--- src/rtl/switch_ingress_shaper_pkg.sv ---
// Shared packet format, field widths and FSM encoding for the switch ingress shaper.
package switch_ingress_shaper_pkg;

    localparam int NUM_PORTS = 4;
    localparam int SRC_W     = 4;
    localparam int TGT_W     = 4;
    localparam int DATA_W    = 8;

    typedef struct packed {
        logic [SRC_W-1:0]  src;
        logic [TGT_W-1:0]  tgt;
        logic [DATA_W-1:0] data;
    } pkt_t;

    typedef enum logic [1:0] {
        IDLE  = 2'd0,
        ISSUE = 2'd1,
        GAP   = 2'd2
    } shp_state_t;

    // A packet is illegal if it has no destination or targets the port it enters on.
    function automatic logic is_illegal(input logic [TGT_W-1:0] tgt, input int port_id);
        return (tgt == '0) || tgt[port_id[1:0]];
    endfunction

endpackage

--- src/rtl/switch_ingress_shaper_ingress_fifo.sv ---
// Synchronous packet FIFO with registered full/empty flags; pointers wrap modulo DEPTH.
module ingress_fifo
    import switch_ingress_shaper_pkg::*;
#(
    parameter int DEPTH = 4
) (
    input  logic clk,
    input  logic rst,
    input  logic push,
    input  logic pop,
    input  pkt_t din,
    output pkt_t dout,
    output logic full,
    output logic empty
);

    localparam int AW = $clog2(DEPTH);

    pkt_t          mem [DEPTH];
    logic [AW-1:0] wr_ptr;
    logic [AW-1:0] rd_ptr;
    logic [AW:0]   count;
    logic [AW:0]   count_next;
    logic          do_push;
    logic          do_pop;

    // A push into a full buffer is only taken when a pop frees the slot on the same edge.
    assign do_pop  = pop && !empty;
    assign do_push = push && (!full || do_pop);
    assign dout    = mem[rd_ptr];

    always_comb begin
        count_next = count;
        if (do_push && !do_pop) begin
            count_next = count + (AW+1)'(1);
        end else if (!do_push && do_pop) begin
            count_next = count - (AW+1)'(1);
        end
    end

    always_ff @(posedge clk) begin
        if (do_push) begin
            mem[wr_ptr] <= din;
        end
    end

    always_ff @(posedge clk) begin
        if (rst) begin
            wr_ptr <= '0;
            rd_ptr <= '0;
            count  <= '0;
            full   <= 1'b0;
            empty  <= 1'b1;
        end else begin
            if (do_push) wr_ptr <= wr_ptr + AW'(1);
            if (do_pop)  rd_ptr <= rd_ptr + AW'(1);
            count <= count_next;
            full  <= (count_next == (AW+1)'(DEPTH));
            empty <= (count_next == '0);
        end
    end

endmodule

--- src/rtl/switch_ingress_shaper.sv ---
// Ingress shaper: filters illegal packets, buffers legal ones and feeds one switch port
// with single-cycle strobes spaced so the switch's registered full flag is always current.
module switch_ingress_shaper
    import switch_ingress_shaper_pkg::*;
#(
    parameter int PORT_ID    = 0,
    parameter int DEPTH      = 4,
    parameter int GAP_CYCLES = 0
) (
    input  logic        clk,
    input  logic        rst,
    input  logic        src_valid,
    output logic        src_ready,
    input  logic [3:0]  src_source,
    input  logic [3:0]  src_target,
    input  logic [7:0]  src_data,
    output logic        sw_valid_in,
    output logic [3:0]  sw_source_in,
    output logic [3:0]  sw_target_in,
    output logic [7:0]  sw_data_in,
    input  logic        sw_fifo_full,
    output logic [15:0] pkt_sent_cnt,
    output logic [15:0] pkt_reject_cnt
);

    shp_state_t state;
    shp_state_t state_next;
    logic [3:0] gap_cnt;
    logic       buf_full;
    logic       buf_empty;
    pkt_t       head;
    pkt_t       in_pkt;
    logic       accept;
    logic       illegal;
    logic       push;
    logic       pop;
    logic       sent_inc;

    // Source handshake: a packet transfers on any rising edge where src_valid && src_ready;
    // src_ready depends only on registered buffer state, never on src_valid.
    assign src_ready = !buf_full;
    assign accept    = src_valid && src_ready;
    assign illegal   = is_illegal(src_target, PORT_ID);
    assign push      = accept && !illegal;
    assign in_pkt    = '{src: src_source, tgt: src_target, data: src_data};

    ingress_fifo #(.DEPTH(DEPTH)) u_fifo (
        .clk   (clk),
        .rst   (rst),
        .push  (push),
        .pop   (pop),
        .din   (in_pkt),
        .dout  (head),
        .full  (buf_full),
        .empty (buf_empty)
    );

    always_ff @(posedge clk) begin
        if (rst) begin
            state <= IDLE;
        end else begin
            state <= state_next;
        end
    end

    always_comb begin
        state_next = state;
        unique case (state)
            IDLE:    if (!buf_empty && !sw_fifo_full) state_next = ISSUE;
            ISSUE:   state_next = (GAP_CYCLES > 0) ? GAP : IDLE;
            GAP:     if (gap_cnt == 4'(GAP_CYCLES - 1)) state_next = IDLE;
            default: state_next = IDLE;
        endcase
    end

    always_comb begin
        pop      = (state == IDLE) && !buf_empty && !sw_fifo_full;
        sent_inc = (state == ISSUE);
    end

    always_ff @(posedge clk) begin
        if (rst || state != GAP) begin
            gap_cnt <= '0;
        end else begin
            gap_cnt <= gap_cnt + 4'd1;
        end
    end

    // Switch-side fields are only reloaded on an issue so they hold between strobes.
    always_ff @(posedge clk) begin
        if (rst) begin
            sw_valid_in    <= 1'b0;
            sw_source_in   <= '0;
            sw_target_in   <= '0;
            sw_data_in     <= '0;
            pkt_sent_cnt   <= '0;
            pkt_reject_cnt <= '0;
        end else begin
            sw_valid_in <= pop;
            if (pop) begin
                sw_source_in <= head.src;
                sw_target_in <= head.tgt;
                sw_data_in   <= head.data;
            end
            if (sent_inc && pkt_sent_cnt != 16'hFFFF) begin
                pkt_sent_cnt <= pkt_sent_cnt + 16'd1;
            end
            if (accept && illegal && pkt_reject_cnt != 16'hFFFF) begin
                pkt_reject_cnt <= pkt_reject_cnt + 16'd1;
            end
        end
    end

endmodule

--- config.mk ---
export PLATFORM = asap7
export DESIGN_NAME = switch_ingress_shaper
export DESIGN_NICKNAME = d
export VERILOG_FILES = /design/src/rtl/switch_ingress_shaper_pkg.sv /design/src/rtl/switch_ingress_shaper_ingress_fifo.sv /design/src/rtl/switch_ingress_shaper.sv
export SDC_FILE = /design/constraint.sdc
export NUM_CORES = 1
export LEC_CHECK = 0
export ABC_AREA = 1
export BUFFER_PORTS_ARGS = -buffer_cell BUFx2_ASAP7_75t_R
export CAP_MARGIN = 10
export CORE_ASPECT_RATIO = 0.9
export CORE_UTILIZATION = 53
export CORNER = TC
export DETAILED_ROUTE_END_ITERATION = 8
export GPL_TIMING_DRIVEN = 0
export PLACE_DENSITY = 0.8
export SLEW_MARGIN = 30
export SYNTH_ARGS = -nofsm -noshare
export SYNTH_HDL_FRONTEND = slang
export SYNTH_SLANG_ARGS = --single-unit
--- constraint.sdc ---
# times in ps, capacitances in fF
create_clock -name clk -period 290 [get_ports clk]
set_input_delay 58 -clock clk [delete_from_list [all_inputs] [get_ports clk]]
set_output_delay 58 -clock clk [all_outputs]
set_load 0.5 [all_outputs]
==> run summary, run 1 <==
The CTS H-tree depth is 4, and the count of standard-cell rows is 44. The max-slew violation total from the final report is 0, and the fraction of synthesized cell area taken by the top area cell type is 41.7%. Of all flip-flops after synthesis, the portion carrying an async set or reset was 0%. The net count of the finished layout was 815; the footprint of the flip-flops and latches was 35.9 um2. For the critical path data required time, the log shows 365 ps.

The number of antenna-violating nets in the routed design was 0; the synthesized area per cell was 0.127 um2. The prevailing post-synth register cell was DFFHQNx1. The die is 15.4 um wide. The worst setup path is launched from a flop. For this block, the initial DRC count from the detailed router was 79.

Dividing the detail-routed wire length by the instance count gives 1.88 um. The area used by multi-input combinational logic was 43.8 um2; the DRC violation count after routing was 0. The run finished with clean final reports. The number of global-route vias before repair is 5724, and the total leakage power is 92.4 nW. The largest fanout on the critical path is 10. The logs give 0.00196 W for the final total power and 32 for the number of distinct library cell variants in the gate-level netlist after synthesis. Pin placement for this block handled 70 I/O pins.

The pin count of the biggest net entering global routing was 17. The run gives 6.23 mV as the maximum vdd ir drop. The post-detailed-routing wire length was 1680 um. Setup violations remaining at the end of the flow were counted as 0. The run gives 85.9 um2 as the area of the mapped netlist. The congestion estimate from routability-driven global placement came to 0.568. Detailed placement ended at an HPWL of 1210 um. The tools report the floorplan core area as 159 um2.

DFFHQNx1 is the most common cell in the netlist. 0 antenna diodes ended up in the layout. The minimum period implied by the final worst setup slack came out at 286 ps. The first global-routing pass estimated 2700 um of wire. Of all cell types, the one taking the most synthesized area is DFFHQNx1. STA classifies the critical path endpoint as a flop.

After clock tree synthesis, the clock-pin slew on the worst setup and hold paths is 15 ps. The worst path arrival time is 361 ps. After global routing the overflow that remains totals 0. By area the synthesized netlist is led by DFFHQNx1 42%, AO21x1 12%, NOR2x1 9.4%. Port buffering added 69 buffers. For the number of buffers added by the clock tree synthesis step, the log shows 17. Slew at the pin with the worst max-slew slack: 76.9 ps. For the final routed database, the setup TNS stands at 0 ps. Counting flops and latches in the post-synthesis netlist gives 123. The layout overhead on the synthesized area came out at 19.1%. Across every metal layer, demand over resource in global routing totals 9.68%.

The tools report the sequential fraction of the synthesis area as 41.7%. TritonCTS built the clock tree. At the later pin of the worst-skew pair, clock insertion delay measures 86 ps. Based on the critical path, the design can be clocked at up to 3500 MHz.

The buffer levels on the longest clock path is 2. In the finished design, the share of the clock period the worst path needs comes to 98.6%. The logs give 123 for the clock net sink count and 76.0% for the relative slew slack. Detailed routing inserted a total of 5972 vias.

For the synthesized instance count, the log shows 677. Share of layout cells above drive strength 1: 32.2%. The tools report the number of synthesis warnings as 1. The number of detailed-route iterations in the first pass was 4. The tools report the cell at the root of the clock tree as BUFx4. Critical setup path kind: reg2reg.

The die outline area is 217 um2, and the power per cell area is 19100 nW/um2. After the flow finishes, the layout carries non-filler instances totaling 896. The commonest cells after synthesis are 123 x DFFHQNx1, 115 x AO21x1, 92 x NOR2x1. The worst path meets setup with 4.11 ps of slack.

Clock skew on the completed layout was measured at 7.73 ps. After filler insertion, the fill cell instance count of the layout stands at 800. The count of final hold-check violations is 0, and the per-cell via count in the routed design is 6.67. Total of max-cap violations: 0. Measured along the y axis, the die boundary spans 14.1 um. Prior to clock tree synthesis, the placed netlist has a worst setup slack of -29.7 ps. For the synthesized netlist net count, the log shows 697.

For the initial cell density of the core, the log shows 54.0%. Counting tap cells, the placed design contains a total of 834 instances. The path class of the tightest hold or removal check is in2reg.
-- layout make-up --
class	instances	share of cell area (%)
Timing Repair Buffer	99	7.29
Sequential cell	123	35.0
Inverter	87	3.87
Clock inverter	8	0.940
Clock buffer	24	5.06
Buffer	32	2.55
Multi-Input combinational cell	435	42.7
Tap cell	88	2.51
-- repair_timing --
action	4_1_cts	5_1_grt
endpoints found under the setup margin	30	34
cloned	0	0
gates resized for setup	3	2
pin swaps	1	3
hold buffers	11	2
endpoints found under the hold margin	31	6
setup buffers	3	14
-- metrics by stage --
step	area, um2	utilization (%)	hold WS [ps]
after floorplan	85.9	-	51.2
after global placement	93.5	58.8	52.9
after detailed placement	93.5	58.8	53.3
after CTS	101	63.5	0.297
after global routing	102	64.3	2.85
final	102	64.3	5.29
-- path summary, 6_finish.rpt --
path,from,endpoint,slack (ps),cells past startpoint
max,pkt_sent_cnt[3],pkt_sent_cnt[9],4,8
min,src_target[3],u_fifo.mem[2][11],5,2
max reg2reg,pkt_sent_cnt[3],pkt_sent_cnt[9],4,8
min reg2reg,u_fifo.mem[3][8],u_fifo.mem[3][8],53,1
-- per-layer routing --
layer / vias to the layer above / GRT usage [%] / wire (um)
M5: 0 / 2.28 / 38
M3: 337 / 20.2 / 843
M4: 44 / 3.38 / 168
M6: 0 / 0 / 0
M7: - / 0 / 0
M2: 3180 / 21.1 / 634
M1: 2411 / - / -
-- logic make-up after synthesis --
kind of cell	Yosys count	share of synthesized area, %
AOI/OAI and AO/OA	218	25.7
xor gates and xnor gates	14	2.61
buffers and inverters	119	7.64
DFF	123	41.7
and+or+nand+nor	203	22.3
-- power by group --
part           internal (W)  leakage, nW  switching, W  total, W
combinational      0.000294         56.2      0.000245  0.000539
sequential         0.000723         27.5     0.0000833  0.000807
clock              0.000388         8.74      0.000225  0.000612
-- cells in the final DEF (no fill, tap or decap), types with 2 or more instances in the layout --
cell type,count
OA21x2,19
AND3x1,10
AOI211x1,2
BUFx24,2
OAI21x1,12
BUFx3,21
OR3x2,2
AO21x1,115
NOR3x1,3
AO31x2,2
XOR2x2,13
AOI22x1,2
AND2x2,27
INVx5,3
INVx1,79
INVx2,5
BUFx6f,3
NAND2x1,43
AO21x2,9
NAND3x2,2
OR2x2,2
AOI21x1,57
NOR2x1,91
BUFx10,20
INVx3,6
DFFHQNx1,123
NAND2x2,3
OR3x1,7
NOR2x2,8
BUFx2,107
NAND3x1,2
-- state kept, by name (all words and copies together), names as in the netlist --
name,flops
u_fifo.count,3
u_fifo.full,1
u_fifo.mem,64
u_fifo.rd_ptr,2
pkt_reject_cnt,16
sw_data_in,8
sw_source_in,4
u_fifo.empty,1
u_fifo.wr_ptr,2
pkt_sent_cnt,16
sw_target_in,4
state,1
sw_valid_in,1
-- worst max-delay path: stages, from the launching register on --
cell	delay [ps]
DFFHQNx1	68
NOR3x1	33
NAND3x2	35
NOR3x2	29
AOI21x1	19
BUFx3	35
INVx3	23
NAND2x1	18
AOI21x1	11
(Power assumes the default switching activity.)
==> inputs of run 2 (changes only) <==
--- a/config.mk
+++ b/config.mk
@@ -5,7 +5,6 @@
 export SDC_FILE = /design/constraint.sdc
 export NUM_CORES = 1
 export LEC_CHECK = 0
-export ABC_AREA = 1
 export BUFFER_PORTS_ARGS = -buffer_cell BUFx2_ASAP7_75t_R
 export CAP_MARGIN = 10
 export CORE_ASPECT_RATIO = 0.9
@@ -13,7 +12,7 @@
 export CORNER = TC
 export DETAILED_ROUTE_END_ITERATION = 8
 export GPL_TIMING_DRIVEN = 0
-export PLACE_DENSITY = 0.8
+export PLACE_DENSITY = 0.81
 export SLEW_MARGIN = 30
 export SYNTH_ARGS = -nofsm -noshare
 export SYNTH_HDL_FRONTEND = slang
==> run summary, run 2 <==
Clock latency on the worst-skew pair, taken at its later pin, is 87 ps. Setup total negative slack: 0 ps. The layout overhead on the synthesized area was 18.8%. The highest metal layer carrying signal wires in the routed design is M5. For this design, the slowest cell found on the critical path is DFFHQNx1.

The register with the most flip-flops in the layout has 64 of them. The async set-or-reset flop fraction in the synthesized netlist was 0%; the final total power was 0.00156 W. After technology mapping, the gate count stands at 624. The tools report the endpoint type of the worst setup path as a flop.

The first detailed-routing pass took 4 iterations. The placed instances occupy a cell area of 87.7 um2. After layout, the worst path uses 98.4% of the clock period.

The clock arrives with 7.62 ps of skew. The number of synthesis warnings was 1; the final number of setup-violating endpoints was 0. The repair_antennas step left the layout with diodes totalling 0. The clock slew at the register clock pins of the worst setup and hold paths was 15 ps; the total of max-cap violations was 0.

After the first detailed-routing iteration, the DRC count stood at 107. The wire length of the first global-routing pass was 2570 um; the largest fanout on the critical path was 6. The die is 15.0 um wide. After synthesis the cells add up to 80.3 um2. The overall overflow remaining after global route was 0; the sequential fraction of the synthesis area was 44.7%.

The share of layout cells above drive strength 1 works out to 36.7%. Counting stages on the worst path, the most repeated cell is OR4x1. The minimum period implied by the final worst setup slack is 285 ps, and the initial cell density of the core is 54.9%.

Across the VDD grid, the largest voltage drop is 7.49 mV. Using the TritonRoute via totals, the vias-per-cell ratio works out to 7.10. In this run the power density over the cells is 16300 nW/um2. Across every metal layer, demand over resource in global routing totals 9.95%. The congestion estimate from routability-driven global placement came to 0.578. The netlist uses 32 different library cells.

The slew at the pin with the worst max-slew slack is 90.9 ps, and the maximum achievable frequency is 3500 MHz. The run gives 774 um as the amount of wire on M3 after detailed routing. The library cell used most frequently in the layout, excluding fill and tap cells, is DFFHQNx1.

After synthesis, the cell types taking the most area are DFFHQNx1 45%, NAND2x1 8.7%, OA211x2 5.8%. The largest registers in the layout are u_fifo.mem: 64 flops, pkt_reject_cnt: 16 flops, pkt_sent_cnt: 16 flops. The floorplan core area is 146 um2, and the highest cell delay on the worst timing path is 66 ps. In the routed design, unresolved DRC markers number 0.

The run gives 5413 as the number of global-route vias before repair. STA classifies the critical path startpoint as a flop. The synthesized area per cell was 0.129 um2.

Largest register by flop count: u_fifo.mem. The count of final hold-check violations was 0; the worst path arrival time was 354 ps. The tools report the net count of the finished layout as 751. The synthesized netlist net count was 644; the number of buffers added by the clock tree synthesis step was 17. Counting every sink on the clock net gives 123.

Routed wirelength normalized by instance count: 1.96 um. DFFHQNx1 takes more of the synthesized area than any other cell. Entering global routing, the biggest net connects 17 pins. Measured along the y axis, the die boundary spans 13.7 um. By startpoint and endpoint, the worst setup path is classified as reg2reg. The most common cell in the synthesized netlist is DFFHQNx1. 70 I/O pins were placed. The cell at the root of the clock tree was BUFx4.

For the CTS H-tree depth, the log shows 4. Max-slew violation total from the final report: 0. The commonest cells after synthesis are 123 x DFFHQNx1, 86 x INVx1, 80 x NAND2x1.

The run gives 42 as the count of standard-cell rows. Traced cell by cell, the critical path runs through OR4x1, OR4x1, OR3x2, OAI21x1, AND3x2. For this block, wires on M2 add up to 630 um. After routing the design area is 95.4 um2.

Across all layers, the routed design uses 5879 vias. Leaving out fill and tap cells, the most frequent cells in the layout are 123 x DFFHQNx1, 114 x BUFx2, 86 x INVx1, 80 x NAND2x1, 40 x OA211x2. Measured against its own limit, the worst slew margin works out to 71.6%. In this run the static leakage power is 91.2 nW. TritonCTS built the clock tree. In this run the tool buffered the top-level ports with 68 buffer cells. Counting flops and latches in the post-synthesis netlist gives 123. The critical path data required time is 359 ps, and the die outline area is 205 um2. After detailed routing, the M4 layer carries 178 um of wire. The flow ran to the end, and the final reports show no timing, DRC or antenna violations. In this run the deepest clock path goes through 2 buffers.

The half-perimeter wire length after detailed placement is 1160 um. For this run, the leading register cell type out of synthesis is DFFHQNx1. Class of the tightest hold or removal check: in2reg. The detail route stage leaves a number of antenna-violating nets equal to 0. The number of fillers in the final layout was 742; the fraction of synthesized cell area taken by the top area cell type was 44.7%. Post-detailed-routing wire length: 1630 um.
==> run 2: cell type report <==
cell class                 instances  area, um2  area share (%)
tap                               84       2.45            2.57
clock inverter                     5      0.394           0.413
clock buffer                      27       5.67            5.95
sequential                       123       35.9            37.6
timing repair buffer              89       6.62            6.94
buffer                            36       2.68            2.81
multi-input combinational        377       37.9            39.7
inverter                          87       3.82            4.00
==> run 2: report_power, final <==
part | internal (W) | total (W) | switching, W
Sequential | 0.000626 | 0.000676 | 0.0000498
Combinational | 0.000144 | 0.000257 | 0.000112
Clock | 0.000411 | 0.000622 | 0.000212
Total | 0.00118 | 0.00156 | 0.000374
==> run 2: final timing paths <==
check                           slack (ps)           endpoint        startpoint  cells after the start
worst max-delay path                     5   pkt_sent_cnt[13]   pkt_sent_cnt[1]                      5
worst min-delay path                     4  u_fifo.mem[0][11]     src_target[3]                      2
worst max register to register           5   pkt_sent_cnt[13]   pkt_sent_cnt[1]                      5
worst min register to register          57   u_fifo.mem[0][8]  u_fifo.mem[0][8]                      1
==> run 2: repair_timing <==
| action | in CTS | in global routing |
|---|---|---|
| pin swaps | 1 | 4 |
| endpoints found under the setup margin | 8 | 11 |
| resized for setup | 1 | 2 |
| hold buffers | 3 | 9 |
| endpoints found under the hold margin | 3 | 26 |
| setup buffers | 2 | 7 |
==> run 2: cell families after synthesis <==
family | count (synthesis) | synth area share (%)
AND/OR/NAND/NOR | 221 | 25.7
buffers and inverters | 124 | 8.14
XOR/XNOR | 10 | 2.02
AO/OA/AOI/OAI | 146 | 19.4
flip-flops | 123 | 44.7
==> run 2: critical path: cells and delay by family (launching register included) <==
family,cells,cell delay (ps)
AND/OR/NAND/NOR,4,188
flip-flops,1,66
AO/OA/AOI/OAI,1,16
==> run 2: routing by layer <==
layer | up-vias | track usage, %
M2 | 3127 | 22.8
M3 | 377 | 19.1
M1 | 2319 | -
M4 | 56 | 3.84
M7 | - | 0
M6 | 0 | 0
M5 | 0 | 3.00
==> run 2: metrics by stage <==
step | worst slack, ps | hold slack, ps | std cells | utilization (%)
after floorplan | 4.11 | 53.6 | 624 | -
after global placement | -31.3 | 56.4 | 776 | 59.9
after detailed placement | -31.9 | 56.6 | 776 | 59.9
after CTS | 0.0257 | 0.0978 | 813 | 64.3
after global routing | -0.347 | 0.847 | 828 | 65.2
final | 4.52 | 3.79 | 828 | 65.2
